### src/rtl/jitter_clk_gen.sv
// Multi-channel divided clock / enable generator with shared-LFSR jitter.
// Each channel counts down a reloadable half-period and flips its output at zero;
// start and stop are glitch-free because a high phase always runs to completion.
module jitter_clk_gen #(
  parameter int unsigned        N_CH   = 4,
  parameter int unsigned        CNT_W  = 8,
  parameter int unsigned        LFSR_W = 16,
  parameter logic [LFSR_W-1:0]  SEED   = 16'hACE1,
  parameter logic [LFSR_W-1:0]  TAPS   = 16'hB400
) (
  input  logic                  i_clk,
  input  logic                  i_rst_n,
  input  logic [N_CH-1:0]       i_ch_en,
  input  logic [N_CH*CNT_W-1:0] i_half_period,
  input  logic [CNT_W-1:0]      i_jitter_mask,
  input  logic                  i_seed_load,
  input  logic [LFSR_W-1:0]     i_seed,
  output logic [N_CH-1:0]       o_clk_out,
  output logic [N_CH-1:0]       o_toggle_pls,
  output logic [N_CH-1:0]       o_running
);

  localparam logic [1:0] StIdle = 2'd0;
  localparam logic [1:0] StRun  = 2'd1;
  localparam logic [1:0] StStop = 2'd2;

  logic [LFSR_W-1:0] r_lfsr;
  logic [LFSR_W-1:0] w_lfsr_shift;
  logic [LFSR_W-1:0] w_lfsr_nxt;

  // Galois right-shift step; a seed load overrides the shift, zero seed maps to SEED
  always_comb begin
    w_lfsr_shift = r_lfsr >> 1;
    if (r_lfsr[0]) w_lfsr_shift = w_lfsr_shift ^ TAPS;
    if (i_seed_load) begin
      w_lfsr_nxt = (i_seed == '0) ? SEED : i_seed;
    end else begin
      w_lfsr_nxt = w_lfsr_shift;
    end
  end

  // LFSR register, runs every cycle regardless of channel activity
  always_ff @(posedge i_clk or negedge i_rst_n) begin
    if (!i_rst_n) r_lfsr <= SEED;
    else          r_lfsr <= w_lfsr_nxt;
  end

  for (genvar i = 0; i < N_CH; i++) begin : g_ch
    localparam int unsigned ROT = (3 * i) % LFSR_W;

    logic [CNT_W-1:0] w_rnd;
    logic [CNT_W:0]   w_sum;
    logic [CNT_W-1:0] w_reload;
    logic [1:0]       r_state;
    logic [1:0]       w_state_nxt;
    logic [CNT_W-1:0] r_cnt;
    logic [CNT_W-1:0] w_cnt_nxt;
    logic             r_clk;
    logic             w_clk_nxt;
    logic             r_pls;
    logic             w_flip;

    // Low bits of the LFSR rotated left by 3*i: bit b comes from bit (b - ROT) mod LFSR_W
    for (genvar b = 0; b < CNT_W; b++) begin : g_rot
      assign w_rnd[b] = r_lfsr[(b + LFSR_W - ROT) % LFSR_W];
    end

    // Reload value: base half-period plus masked jitter, saturating at all-ones
    always_comb begin
      w_sum    = {1'b0, i_half_period[i*CNT_W +: CNT_W]} + {1'b0, w_rnd & i_jitter_mask};
      w_reload = w_sum[CNT_W] ? {CNT_W{1'b1}} : w_sum[CNT_W-1:0];
    end

    // Channel FSM: count down, flip at zero, finish any high phase before going idle
    always_comb begin
      w_state_nxt = r_state;
      w_cnt_nxt   = r_cnt;
      w_clk_nxt   = r_clk;
      w_flip      = 1'b0;
      case (r_state)
        StIdle: begin
          w_clk_nxt = 1'b0;
          w_cnt_nxt = '0;
          if (i_ch_en[i]) begin
            w_state_nxt = StRun;
            w_cnt_nxt   = w_reload;
          end
        end
        StRun: begin
          if (r_cnt == '0) begin
            w_flip    = 1'b1;
            w_clk_nxt = ~r_clk;
            w_cnt_nxt = w_reload;
            if (!i_ch_en[i]) begin
              // Falling flip ends the waveform; rising flip must complete its high phase
              if (r_clk) begin
                w_state_nxt = StIdle;
                w_cnt_nxt   = '0;
              end else begin
                w_state_nxt = StStop;
              end
            end
          end else begin
            w_cnt_nxt = r_cnt - CNT_W'(1);
            if (!i_ch_en[i]) begin
              if (r_clk) begin
                w_state_nxt = StStop;
              end else begin
                w_state_nxt = StIdle;
                w_cnt_nxt   = '0;
              end
            end
          end
        end
        StStop: begin
          if (r_cnt == '0) begin
            w_flip    = 1'b1;
            w_clk_nxt = 1'b0;
            if (i_ch_en[i]) begin
              w_state_nxt = StRun;
              w_cnt_nxt   = w_reload;
            end else begin
              w_state_nxt = StIdle;
              w_cnt_nxt   = '0;
            end
          end else begin
            w_cnt_nxt = r_cnt - CNT_W'(1);
            if (i_ch_en[i]) w_state_nxt = StRun;
          end
        end
        default: begin
          w_state_nxt = StIdle;
          w_cnt_nxt   = '0;
          w_clk_nxt   = 1'b0;
        end
      endcase
    end

    // Channel state registers; toggle pulse lags the flip by one cycle
    always_ff @(posedge i_clk or negedge i_rst_n) begin
      if (!i_rst_n) begin
        r_state <= StIdle;
        r_cnt   <= '0;
        r_clk   <= 1'b0;
        r_pls   <= 1'b0;
      end else begin
        r_state <= w_state_nxt;
        r_cnt   <= w_cnt_nxt;
        r_clk   <= w_clk_nxt;
        r_pls   <= w_flip;
      end
    end

    assign o_clk_out[i]    = r_clk;
    assign o_toggle_pls[i] = r_pls;
    assign o_running[i]    = (r_state != StIdle);
  end

endmodule
### config.mk
export PLATFORM = asap7
export DESIGN_NAME = jitter_clk_gen
export DESIGN_NICKNAME = d
export VERILOG_FILES = /design/src/rtl/jitter_clk_gen.sv
export SDC_FILE = /design/constraint.sdc
export NUM_CORES = 1
export LEC_CHECK = 0
export ABC_AREA = 1
export BUFFER_PORTS_ARGS = -buffer_cell BUFx4_ASAP7_75t_R
export CELL_PAD_IN_SITES_DETAIL_PLACEMENT = 1
export CELL_PAD_IN_SITES_GLOBAL_PLACEMENT = 2
export CORE_MARGIN = 0.75
export CORE_UTILIZATION = 39
export CORNER = WC
export DETAILED_ROUTE_END_ITERATION = 8
export PLACE_DENSITY_LB_ADDON = 0.1
export RECOVER_POWER = 25
export SLEW_MARGIN = 0
export SYNTH_ARGS = -nofsm -noshare
export SYNTH_HDL_FRONTEND = slang
export SYNTH_SLANG_ARGS = --single-unit
### constraint.sdc
# times in ps, capacitances in fF
create_clock -name i_clk -period 630 [get_ports i_clk]
set_input_delay 94.5 -clock i_clk [delete_from_list [all_inputs] [get_ports i_clk]]
set_output_delay 94.5 -clock i_clk [all_outputs]
set_load 2 [all_outputs]
==> out/metrics.csv, run 1 <==
stage,metric,value,unit
run_status,status,"complete, but fails checks",
run_status,failing checks,slew limit,
global_routing,GR Overflow Total,0,
route,drt first pass iters,4,
sta,final critical-path required period,523,ps
route,Via density,6.43,
clock_network,"Clk Latency, worst-skew pair",93,ps
placed_design,HPWL after DPL,1.57,mm
critical_path,CP max stage cell,DFFASRHQNx1,
critical_path,Critical Path Source,r_lfsr[7]$_DFF_PN1_,
placed_design,IO Port Bufs,74,
critical_path,CP startpoint kind,flop,
critical_path,crit path buf inv count,2,
cells_and_area,Diodes inserted,0,
cells_and_area,area grow syn2layout,15.2,%
route,routed wire length,1.86,mm
sta,Final Cycle Share,83.1,%
critical_path,Critical Path AT,581,ps
synth,main area contributors after synthesis,"DFFASRHQNx1, OAI21x1, NOR2x1, NAND2x1, AOI21x1",
critical_path,critical-path cell list,INVx1 > NAND2x1 > NOR2x1 > FAx1 > INVx1 > NAND3x1 > NOR2x1 > NOR2x1 > OAI21x1 > NOR2x1 > OAI21x1,
critical_path,Max stage delay on crit path,102,ps
critical_path,Worst EP required,688,ps
clock_network,CTS H-tree depth,3,
synth,"area leader, netlist",DFFASRHQNx1,
power,Tot Pwr,535,uW
synth,Synth top area share,27.4,%
clock_network,hold_buf cts,0,
global_routing,vias in the first global route,6384,
clock_network,Root Buffer,BUFx4,
synth,count of cell types in the netlist,39,
min_path,Hold Crit Class,input pin to flop,
floorplan,# IOs,75,
sta,max-slew violation count,47,
sta,Worst Tran Pin Value,374,ps
power,leak pwr,975,nW
clock_network,clock-pin slew on the worst setup and hold paths,34,ps
critical_path,Most common cell on crit path,NOR2x1,
clock_network,cts bufs inserted,9,
placed_design,routability congestion estimate from global placement,0.578,
clock_network,clk sinks,64,
power,VDD IR max,1.36,mV
critical_path,Crit Path Class,flop to flop,
global_routing,largest net degree at the start of global routing,47,
global_routing,first-pass GRT wire length,3.09,mm
cells_and_area,nets,925,
global_routing,GRT Overall Usage,8.62,%
power,pwr/cell area,5250,nW/um^2
min_path,hold path start,i_seed[9],
sta,worst rel slew slack,-16.9,%
floorplan,die area,274,sq um
floorplan,site row count,55,
synth,count of state elements after synthesis,64,
sta,RSZ-0062 raised after global routing,no,
route,post-detailed-route wirelength per cell,1.91,um
clock_network,CTS tree,built,
route,Remaining DRCs,0,
critical_path,crit end category,flop,
synth,synthesized area per cell,0.122,sq um
clock_network,post-cts sizing count,0,
critical_path,CP max FO,7,
sta,setup TNS,0,ps
critical_path,Top delay family on crit path,simple AND/OR/NAND/NOR gates,
floorplan,die height,16.6,um
flow_run,Max Cap Violations,0,
synth,"Seq/Total Area, Yosys",27.4,%
sta,# setup viols final,0,
cells_and_area,fraction of layout cells with a size suffix above 1,22.0,%
floorplan,core box area,223,sq um
sta,Fin. Hold Viols,0,
route,"antenna viol nets, final",0,
floorplan,starting density of the core,39.7,%
sta,Max Fclk,1910,MHz
route,routed vias,6260,
synth,Syn Std Cell Area,88.5,sq um
synth,YS warnings,1,
clock_network,post-CTS setup buffers,0,
floorplan,Die X,16.6,um
clock_network,clk buf depth,2,
critical_path,R2R Path Start,r_lfsr[7]$_DFF_PN1_,
synth,Mapped Cells,728,
sta,Worst Skew,6.90,ps
route,DRT iter0 DRCs,73,
[synthesized netlist by cell type]
cell and number:
AOI211x1 2, AND3x1 14, NAND3x2 1, AND3x2 1, INVx3 2, AOI22x1 9
NAND2x1 75, NOR2x1 90, OAI21x1 80, INVx1 119, AO31x2 2, FAx1 4
XOR2x2 13, OA211x2 2, NOR2x2 13, NAND3x1 22, AO21x2 1, OR4x1 5
MAJx2 1, AND4x2 1, AO21x1 40, OR3x2 1, INVx4 1, AO22x1 1
BUFx2 16, AND2x4 1, NOR3x1 9, TIEHIx1 1, AOI21x1 54, NAND2x2 9
OR3x1 21, XNOR2x2 13, BUFx12f 2, BUFx6f 3, AND2x2 17, DFFASRHQNx1 64
INVx5 1, INVx2 11, OA21x2 6
[flip-flops by register name, indices dropped and copies added, names as in the netlist]
signal	cells
g_ch.r_clk	4
g_ch.r_cnt	32
g_ch.r_pls	4
g_ch.r_state	8
r_lfsr	16
[placed cells by master, fill, tap and decap left out, types with 14 or more instances in the layout]
cell / instances
BUFx4: 82
AND3x1: 14
AOI21x1: 54
NOR2x1: 90
INVx1: 119
OR3x1: 21
TIEHIx1: 64
AO21x1: 40
DFFASRHQNx1: 64
AND2x2: 17
OAI21x1: 80
NAND3x1: 22
NAND2x1: 75
[per-stage QoR]
stage	hold slack, ps	cells	util [%]	worst slack [ps]	cell area [sq um]
2_1_floorplan	51.7	791	-	119	91.3
3_3_place_gp	83.8	957	44.9	101	100
3_5_place_dp	85.3	957	44.9	89.4	100
4_1_cts	26.8	973	45.8	97.7	102
5_1_grt	32.3	973	45.7	82.3	102
6_report	41.2	973	45.7	107	102
[kinds of logic (layout without fill, tap and decap cells)]
family / count (synthesis) / in the layout / synth area share (%)
xor+xnor: 26 / 26 / 4.71
other cells: 1 / 64 / 0.0494
simple gates: 280 / 280 / 32.1
flops: 64 / 64 / 27.4
fa+ha+maj: 5 / 5 / 1.07
compound gates: 197 / 197 / 25.2
buf+inv: 155 / 227 / 9.39
[power breakdown]
group,total [mW],internal [mW],switching (mW)
combinational,0.302,0.126,0.175
sequential,0.156,0.125,0.0313
clock,0.0765,0.0416,0.0349
total,0.535,0.292,0.241
[cell type report]
type / count / area (sq um)
tie cells: 64 / 2.80
inverters: 134 / 6.18
clock buffers: 15 / 1.82
fillers: 1553 / 121
well taps: 110 / 3.21
clock inverters: 1 / 0.0729
multi-input cells: 508 / 55.9
repair buffers: 77 / 7.74
flip-flops and latches: 64 / 24.3
[layer usage]
layer / routed length (um) / share of wire (%) / vias up / GRT usage (%)
M7: 0 / 0 / - / 0
M6: 0 / 0 / 0 / 0
M5: 59 / 3.2 / 0 / 2.53
M4: 93 / 5.0 / 58 / 2.00
M3: 913 / 49 / 200 / 17.3
M2: 789 / 43 / 3488 / 20.2
M1: - / - / 2514 / -
[worst paths after layout]
kind	to	slack, ps	depth (start not counted)
setup / recovery	g_ch[3].r_cnt[4]$_DFF_PN0_	107	11
hold / removal	r_lfsr[9]$_DFF_PN0_	41	2
setup reg to reg	g_ch[3].r_cnt[4]$_DFF_PN0_	107	11
hold reg to reg	r_lfsr[6]$_DFF_PN1_	83	1
max in group asynchronous	g_ch[3].r_cnt[7]$_DFF_PN0_	332	2
min in group asynchronous	g_ch[1].r_cnt[2]$_DFF_PN0_	59	1
Power figures use the tool's default switching activity.
==> run 2, diff against run 1 <==
CORE_UTILIZATION = 35   (was 39)
clock period = 422 ps   (was 630 ps; I/O delays follow)
==> out/metrics.csv, run 2 (synthesized netlist as in run 1, its figures left out) <==
stage,metric,value,unit
run_status,status,"complete, but fails checks",
run_status,failing checks,"slew limit, setup timing",
power,pwr/cell area,7560,nW/um^2
cells_and_area,fraction of layout cells with a size suffix above 1,33.4,%
sta,Worst Skew,5.95,ps
floorplan,Die X,17.4,um
sta,Fin Hold WS,9.69,ps
global_routing,largest net degree at the start of global routing,45,
cells_and_area,"commonest non-fill, non-tap cells in the layout","INVx1, BUFx2, NOR2x1",
sta,RSZ-0062 raised after global routing,yes,
sta,setup TNS,-241,ps
floorplan,starting density of the core,35.6,%
critical_path,Worst EP required,485,ps
critical_path,R2R Path Start,r_lfsr[7]$_DFF_PN1_,
floorplan,core box area,249,sq um
cells_and_area,register bank with the most flops,g_ch.r_cnt,
clock_network,CTS H-tree depth,3,
route,routed wire length,1.99,mm
critical_path,reg2reg setup slack,-27,ps
clock_network,cts bufs inserted,9,
critical_path,CP endpoint,g_ch[3].r_cnt[1]$_DFF_PN0_,
power,VDD IR max,3.30,mV
critical_path,CP max FO,7,
floorplan,die height,17.4,um
floorplan,die area,303,sq um
critical_path,Critical Path AT,512,ps
cells_and_area,area grow syn2layout,27.0,%
clock_network,clk sinks,64,
route,DRT iter0 DRCs,84,
sta,max-slew violation count,45,
route,post-detailed-route wirelength per cell,1.82,um
cells_and_area,Fillers,1724,
sta,final worst slack,-26.9,ps
route,Via density,6.11,
floorplan,# IOs,75,
clock_network,clock-pin slew on the worst setup and hold paths,32,ps
placed_design,IO Port Bufs,74,
cells_and_area,"commonest non-fill, non-tap cell in the layout",INVx1,
cells_and_area,biggest regs,"g_ch.r_cnt (32), r_lfsr (16), g_ch.r_state (8)",
cells_and_area,max reg flops,32,
flow_run,Max Cap Violations,0,
sta,worst rel slew slack,-6.95,%
critical_path,crit end category,flop,
sta,final critical-path required period,449,ps
critical_path,cell depth of the worst flop-to-flop path,12,
placed_design,HPWL after DPL,1.70,mm
clock_network,"Clk Latency, worst-skew pair",93,ps
global_routing,GRT Overall Usage,8.27,%
placed_design,routability congestion estimate from global placement,0.556,
min_path,Hold Crit Class,input pin to flop,
floorplan,site row count,58,
global_routing,vias in the first global route,6789,
cells_and_area,Diodes inserted,0,
critical_path,RR Endpoint,g_ch[3].r_cnt[1]$_DFF_PN0_,
global_routing,first-pass GRT wire length,3.23,mm
route,"antenna viol nets, final",0,
route,drt first pass iters,3,
sta,Fin. Hold Viols,0,
clock_network,CTS tree,built,
cells_and_area,nets,1038,
power,leak pwr,1150,nW
critical_path,CP startpoint kind,flop,
route,Remaining DRCs,0,
clock_network,clk buf depth,2,
global_routing,GR Overflow Total,0,
sta,Worst Tran Pin Value,342,ps
cells_and_area,fin util,45.2,%
clock_network,Root Buffer,BUFx4,
route,routed vias,6664,
critical_path,Critical Path Source,r_lfsr[7]$_DFF_PN1_,
sta,Final Cycle Share,106,%
critical_path,Crit Path Class,flop to flop,
sta,# setup viols final,19,
sta,Max Fclk,2230,MHz
run 2: through the flow:
step / total power, mW / worst slack (ps) / instance area, sq um / instances
6_report: 0.850 / -26.9 / 112 / 1091
5_1_grt: 0.894 / -45.8 / 112 / 1091
4_1_cts: 0.854 / -30.9 / 111 / 1080
3_5_place_dp: 0.744 / -32.6 / 109 / 1058
3_3_place_gp: 0.734 / -19.1 / 109 / 1058
2_1_floorplan: 0.633 / -54.9 / 92.2 / 791
run 2: area by class of cell:
cell class / instances / area, sq um / area share (%)
clock buffer: 13 / 1.44 / 1.28
clock inverter: 2 / 0.160 / 0.143
inverter: 134 / 6.28 / 5.59
multi-input combinational: 508 / 57.5 / 51.1
sequential: 64 / 24.3 / 21.6
tap: 116 / 3.38 / 3.01
tie: 64 / 2.80 / 2.49
timing repair buffer: 190 / 16.6 / 14.8
run 2: report_power, final:
group / switching (mW) / internal (mW)
Combinational: 0.291 / 0.228
Sequential: 0.0422 / 0.186
Clock: 0.0523 / 0.0492
Total: 0.385 / 0.463
run 2: critical path, stage by stage (launching register included):
cell	delay [ps]
DFFASRHQNx1	102
INVx2	21
NAND2x1	19
NOR2x1	26
FAx1	33
INVx1	30
NAND3x1	22
NOR2x1	31
NOR2x1	31
OAI21x1	26
BUFx6f	36
NOR2x1	19
OAI21x1	21
run 2: worst min-delay path by stage:
stage	start	endpoint	slack [ps]	cells past startpoint
after global routing	i_seed[4]	r_lfsr[4]$_DFF_PN0_	1	2
final	i_seed[8]	r_lfsr[8]$_DFF_PN0_	10	2
after CTS	i_seed[8]	r_lfsr[8]$_DFF_PN0_	6	2
after detailed placement	r_lfsr[6]$_DFF_PN1_	r_lfsr[5]$_DFF_PN1_	84	1
after floorplan	i_rst_n	r_lfsr[0]$_DFF_PN1_	20	0
after global placement	r_lfsr[6]$_DFF_PN1_	r_lfsr[5]$_DFF_PN1_	88	1
run 2: what timing repair did:
action                                  in CTS  in global routing
pin swaps                                   25                 24
setup buffers                                7                 12
resized for setup                           14                  7
endpoints found under the hold margin        8                  0
endpoints found under the setup margin      31                 32
hold buffers                                 1                  0
run 2: per-layer routing:
layer	track usage (%)	vias up	wire (um)	share of wire (%)
M1	-	2734	-	-
M2	19.7	3677	850	43
M3	16.7	211	984	49
M4	2.39	42	118	5.9
M5	1.44	0	35	1.8
M6	0	0	0	0
M7	0	-	0	0
==> run 3, diff against run 2 <==
ABC_AREA = unset   (was 1)
CORE_UTILIZATION = 36   (was 35)
==> out/metrics.csv, run 3 <==
stage,metric,value,unit
power,clock share of power,13.5,%
placed_design,HPWL after DPL,1.40,mm
clock_network,clock-pin slew on the worst setup and hold paths,35,ps
synth,Synth top area share,32.9,%
sta,Fin. Hold Viols,0,
clock_network,cts bufs inserted,9,
floorplan,starting density of the core,36.8,%
critical_path,crit end category,flop,
cells_and_area,fin util,47.9,%
floorplan,die height,15.8,um
cells_and_area,nets,821,
sta,final critical-path required period,523,ps
placed_design,placed cell area,93.0,sq um
critical_path,RR Endpoint,g_ch[0].r_cnt[0]$_DFF_PN0_,
floorplan,site row count,52,
synth,Mapped Cells,524,
route,Via density,6.80,
synth,ys flop type,DFFASRHQNx1,
power,Comb power frac,57.9,%
critical_path,CP max FO,7,
clock_network,CTS tree,built,
power,cell-internal power,484,uW
cells_and_area,"commonest non-fill, non-tap cell in the layout",BUFx2,
sta,Worst Skew,7.57,ps
cells_and_area,biggest regs,"g_ch.r_cnt (32), r_lfsr (16), g_ch.r_state (8)",
global_routing,first-pass GRT wire length,2.76,mm
synth,synthesized area per cell,0.141,sq um
min_path,Hold Crit Class,input pin to flop,
floorplan,# IOs,75,
critical_path,Worst EP required,489,ps
floorplan,Die X,15.8,um
sta,Final Cycle Share,124,%
clock_network,clk sinks,64,
critical_path,Crit Path Class,flop to flop,
critical_path,Critical Path AT,590,ps
power,leak pwr,1010,nW
floorplan,die area,250,sq um
power,Switching Fraction,34.4,%
synth,"Seq/Total Area, Yosys",32.9,%
min_path,hold path start,i_seed[12],
cells_and_area,fraction of layout cells with a size suffix above 1,57.3,%
route,DRT iter0 DRCs,133,
cells_and_area,area grow syn2layout,29.9,%
synth,"area leader, netlist",DFFASRHQNx1,
run_status,failing checks,"slew limit, setup timing",
placed_design,IO Port Bufs,74,
cells_and_area,max reg flops,32,
route,routed wire length,1.74,mm
run_status,status,"complete, but fails checks",
synth,Syn Std Cell Area,73.7,sq um
flow_run,Max Cap Violations,0,
global_routing,largest net degree at the start of global routing,50,
cells_and_area,register bank with the most flops,g_ch.r_cnt,
route,post-detailed-route wirelength per cell,2.01,um
clock_network,clk buf depth,2,
critical_path,R2R Path Start,r_lfsr[0]$_DFF_PN1_,
global_routing,GR Overflow Total,0,
synth,YS warnings,1,
sta,Max Fclk,1910,MHz
synth,Synth async-reset ratio,100,%
route,drt first pass iters,4,
power,pwr/cell area,7720,nW/um^2
min_path,Hold Path Stages,2,
global_routing,GRT Overall Usage,8.79,%
clock_network,CTS H-tree depth,3,
synth,most frequent cells after synthesis,"DFFASRHQNx1, INVx1, XNOR2x2",
cells_and_area,Diodes inserted,0,
synth,top-count cell post-synth,DFFASRHQNx1,
power,VDD IR max,1.93,mV
sta,final worst slack,-101,ps
route,routed vias,5866,
cells_and_area,Fillers,1315,
synth,main area contributors after synthesis,"DFFASRHQNx1, XNOR2x2, AO221x2, AO21x1, OA21x2",
cells_and_area,fin area,95.8,sq um
sta,worst rel slew slack,-21.7,%
clock_network,"Clk Latency, worst-skew pair",93,ps
power,switching component of the power,254,uW
global_routing,vias in the first global route,5661,
sta,max-slew violation count,50,
critical_path,cell depth of the worst flop-to-flop path,10,
floorplan,core box area,200,sq um
critical_path,reg2reg setup slack,-101,ps
cells_and_area,"commonest non-fill, non-tap cells in the layout","BUFx2, BUFx4, DFFASRHQNx1, TIEHIx1, INVx1",
min_path,hold worst-path end,r_lfsr[12]$_DFF_PN0_,
route,Remaining DRCs,0,
placed_design,routability congestion estimate from global placement,0.556,
sta,Worst Tran Pin Value,389,ps
synth,count of cell types in the netlist,41,
synth,count of state elements after synthesis,64,
critical_path,CP startpoint kind,flop,
sta,# setup viols final,30,
route,"antenna viol nets, final",0,
sta,RSZ-0062 raised after global routing,yes,
power,Sequential Power Share,28.6,%
clock_network,Root Buffer,BUFx4,
[run 3: cell types whose count changed after synthesis, sizes merged, moves of 29 or more]
| cell | previous run | this run |
|---|---|---|
| AOI21 | 54 | 10 |
| OAI21 | 80 | 2 |
| INV | 134 | 54 |
| NOR2 | 103 | 6 |
| NAND2 | 84 | 26 |
| XNOR2 | 13 | 48 |
| OA21 | 6 | 35 |
[run 3: per-stage QoR]
stage | cells | power [mW] | setup TNS [ps] | worst slack (ps) | hold WS, ps
after floorplan | 587 | 0.535 | -2277 | -127 | 20.5
after CTS | 861 | 0.741 | -1847 | -102 | 7.22
after global placement | 837 | 0.632 | -2269 | -94.2 | 89.3
after global routing | 863 | 0.770 | -2178 | -112 | 3.34
after detailed placement | 837 | 0.639 | -2393 | -103 | 90.9
final | 863 | 0.739 | -1777 | -101 | 10.2
[run 3: layout make-up]
type	instances	area (sq um)	area share, %
inverters	54	2.43	2.54
clock buffers	10	1.09	1.14
flip-flops and latches	64	24.3	25.3
clock inverters	6	0.525	0.548
multi-input cells	384	46.2	48.2
well taps	104	3.03	3.17
tie cells	64	2.80	2.92
repair buffers	177	15.5	16.1
[run 3: kinds of logic (layout without fill, tap and decap cells)]
family | count (synthesis) | count (layout) | share of synthesized area (%)
AOI/OAI and AO/OA | 173 | 173 | 27.5
xor gates and xnor gates | 69 | 69 | 15.0
adders and majority gates | 12 | 12 | 2.53
buffers and inverters | 75 | 247 | 5.36
DFF | 64 | 64 | 32.9
other | 1 | 64 | 0.0593
and+or+nand+nor | 130 | 130 | 16.7
[run 3: worst max-delay path by stage]
stage / from / end / depth (start not counted)
final: r_lfsr[0]$_DFF_PN1_ / g_ch[0].r_cnt[0]$_DFF_PN0_ / 10
after CTS: r_lfsr[0]$_DFF_PN1_ / g_ch[0].r_cnt[4]$_DFF_PN0_ / 10
after floorplan: r_lfsr[0]$_DFF_PN1_ / g_ch[0].r_cnt[0]$_DFF_PN0_ / 10
after global placement: r_lfsr[0]$_DFF_PN1_ / g_ch[0].r_cnt[1]$_DFF_PN0_ / 10
after detailed placement: r_lfsr[0]$_DFF_PN1_ / g_ch[0].r_cnt[1]$_DFF_PN0_ / 10
after global routing: r_lfsr[0]$_DFF_PN1_ / g_ch[0].r_cnt[1]$_DFF_PN0_ / 10
[run 3: power groups by stage]
stage	Combinational [mW]	Clock [mW]	Sequential, mW
floorplan	0.314	0	0.220
global placement	0.419	0	0.214
detailed placement	0.424	0	0.215
CTS	0.428	0.102	0.212
global route	0.448	0.107	0.215
finish	0.428	0.0997	0.212
[run 3: critical path, stage by stage (launching register included)]
cell         delay, ps
DFFASRHQNx1        103
INVx2               19
AND3x1              42
INVx1               20
FAx1                53
AO31x2              45
AO21x1              35
AND3x2              49
AND4x1              46
OA21x2              46
AO221x2             40
[run 3: metal layers]
metal  part of all wire [%]  wire, um  global-route usage (%)  up-vias
M1                        -         -                       -     2268
M2                       41       706                    19.9     3295
M3                       51       879                    18.5      251
M4                      5.8       101                    1.95       52
M5                      2.8        49                    2.36        0
M6                        0         0                       0        0
M7                        0         0                       0        -
[run 3: what timing repair did]
item                                    in CTS  in global routing
gates resized for setup                      7                 10
hold endpoints to repair                     6                  0
hold buffers                                 5                  0
endpoints found under the setup margin      31                 32
pin swaps                                   11                 15
setup buffers                                6                  4
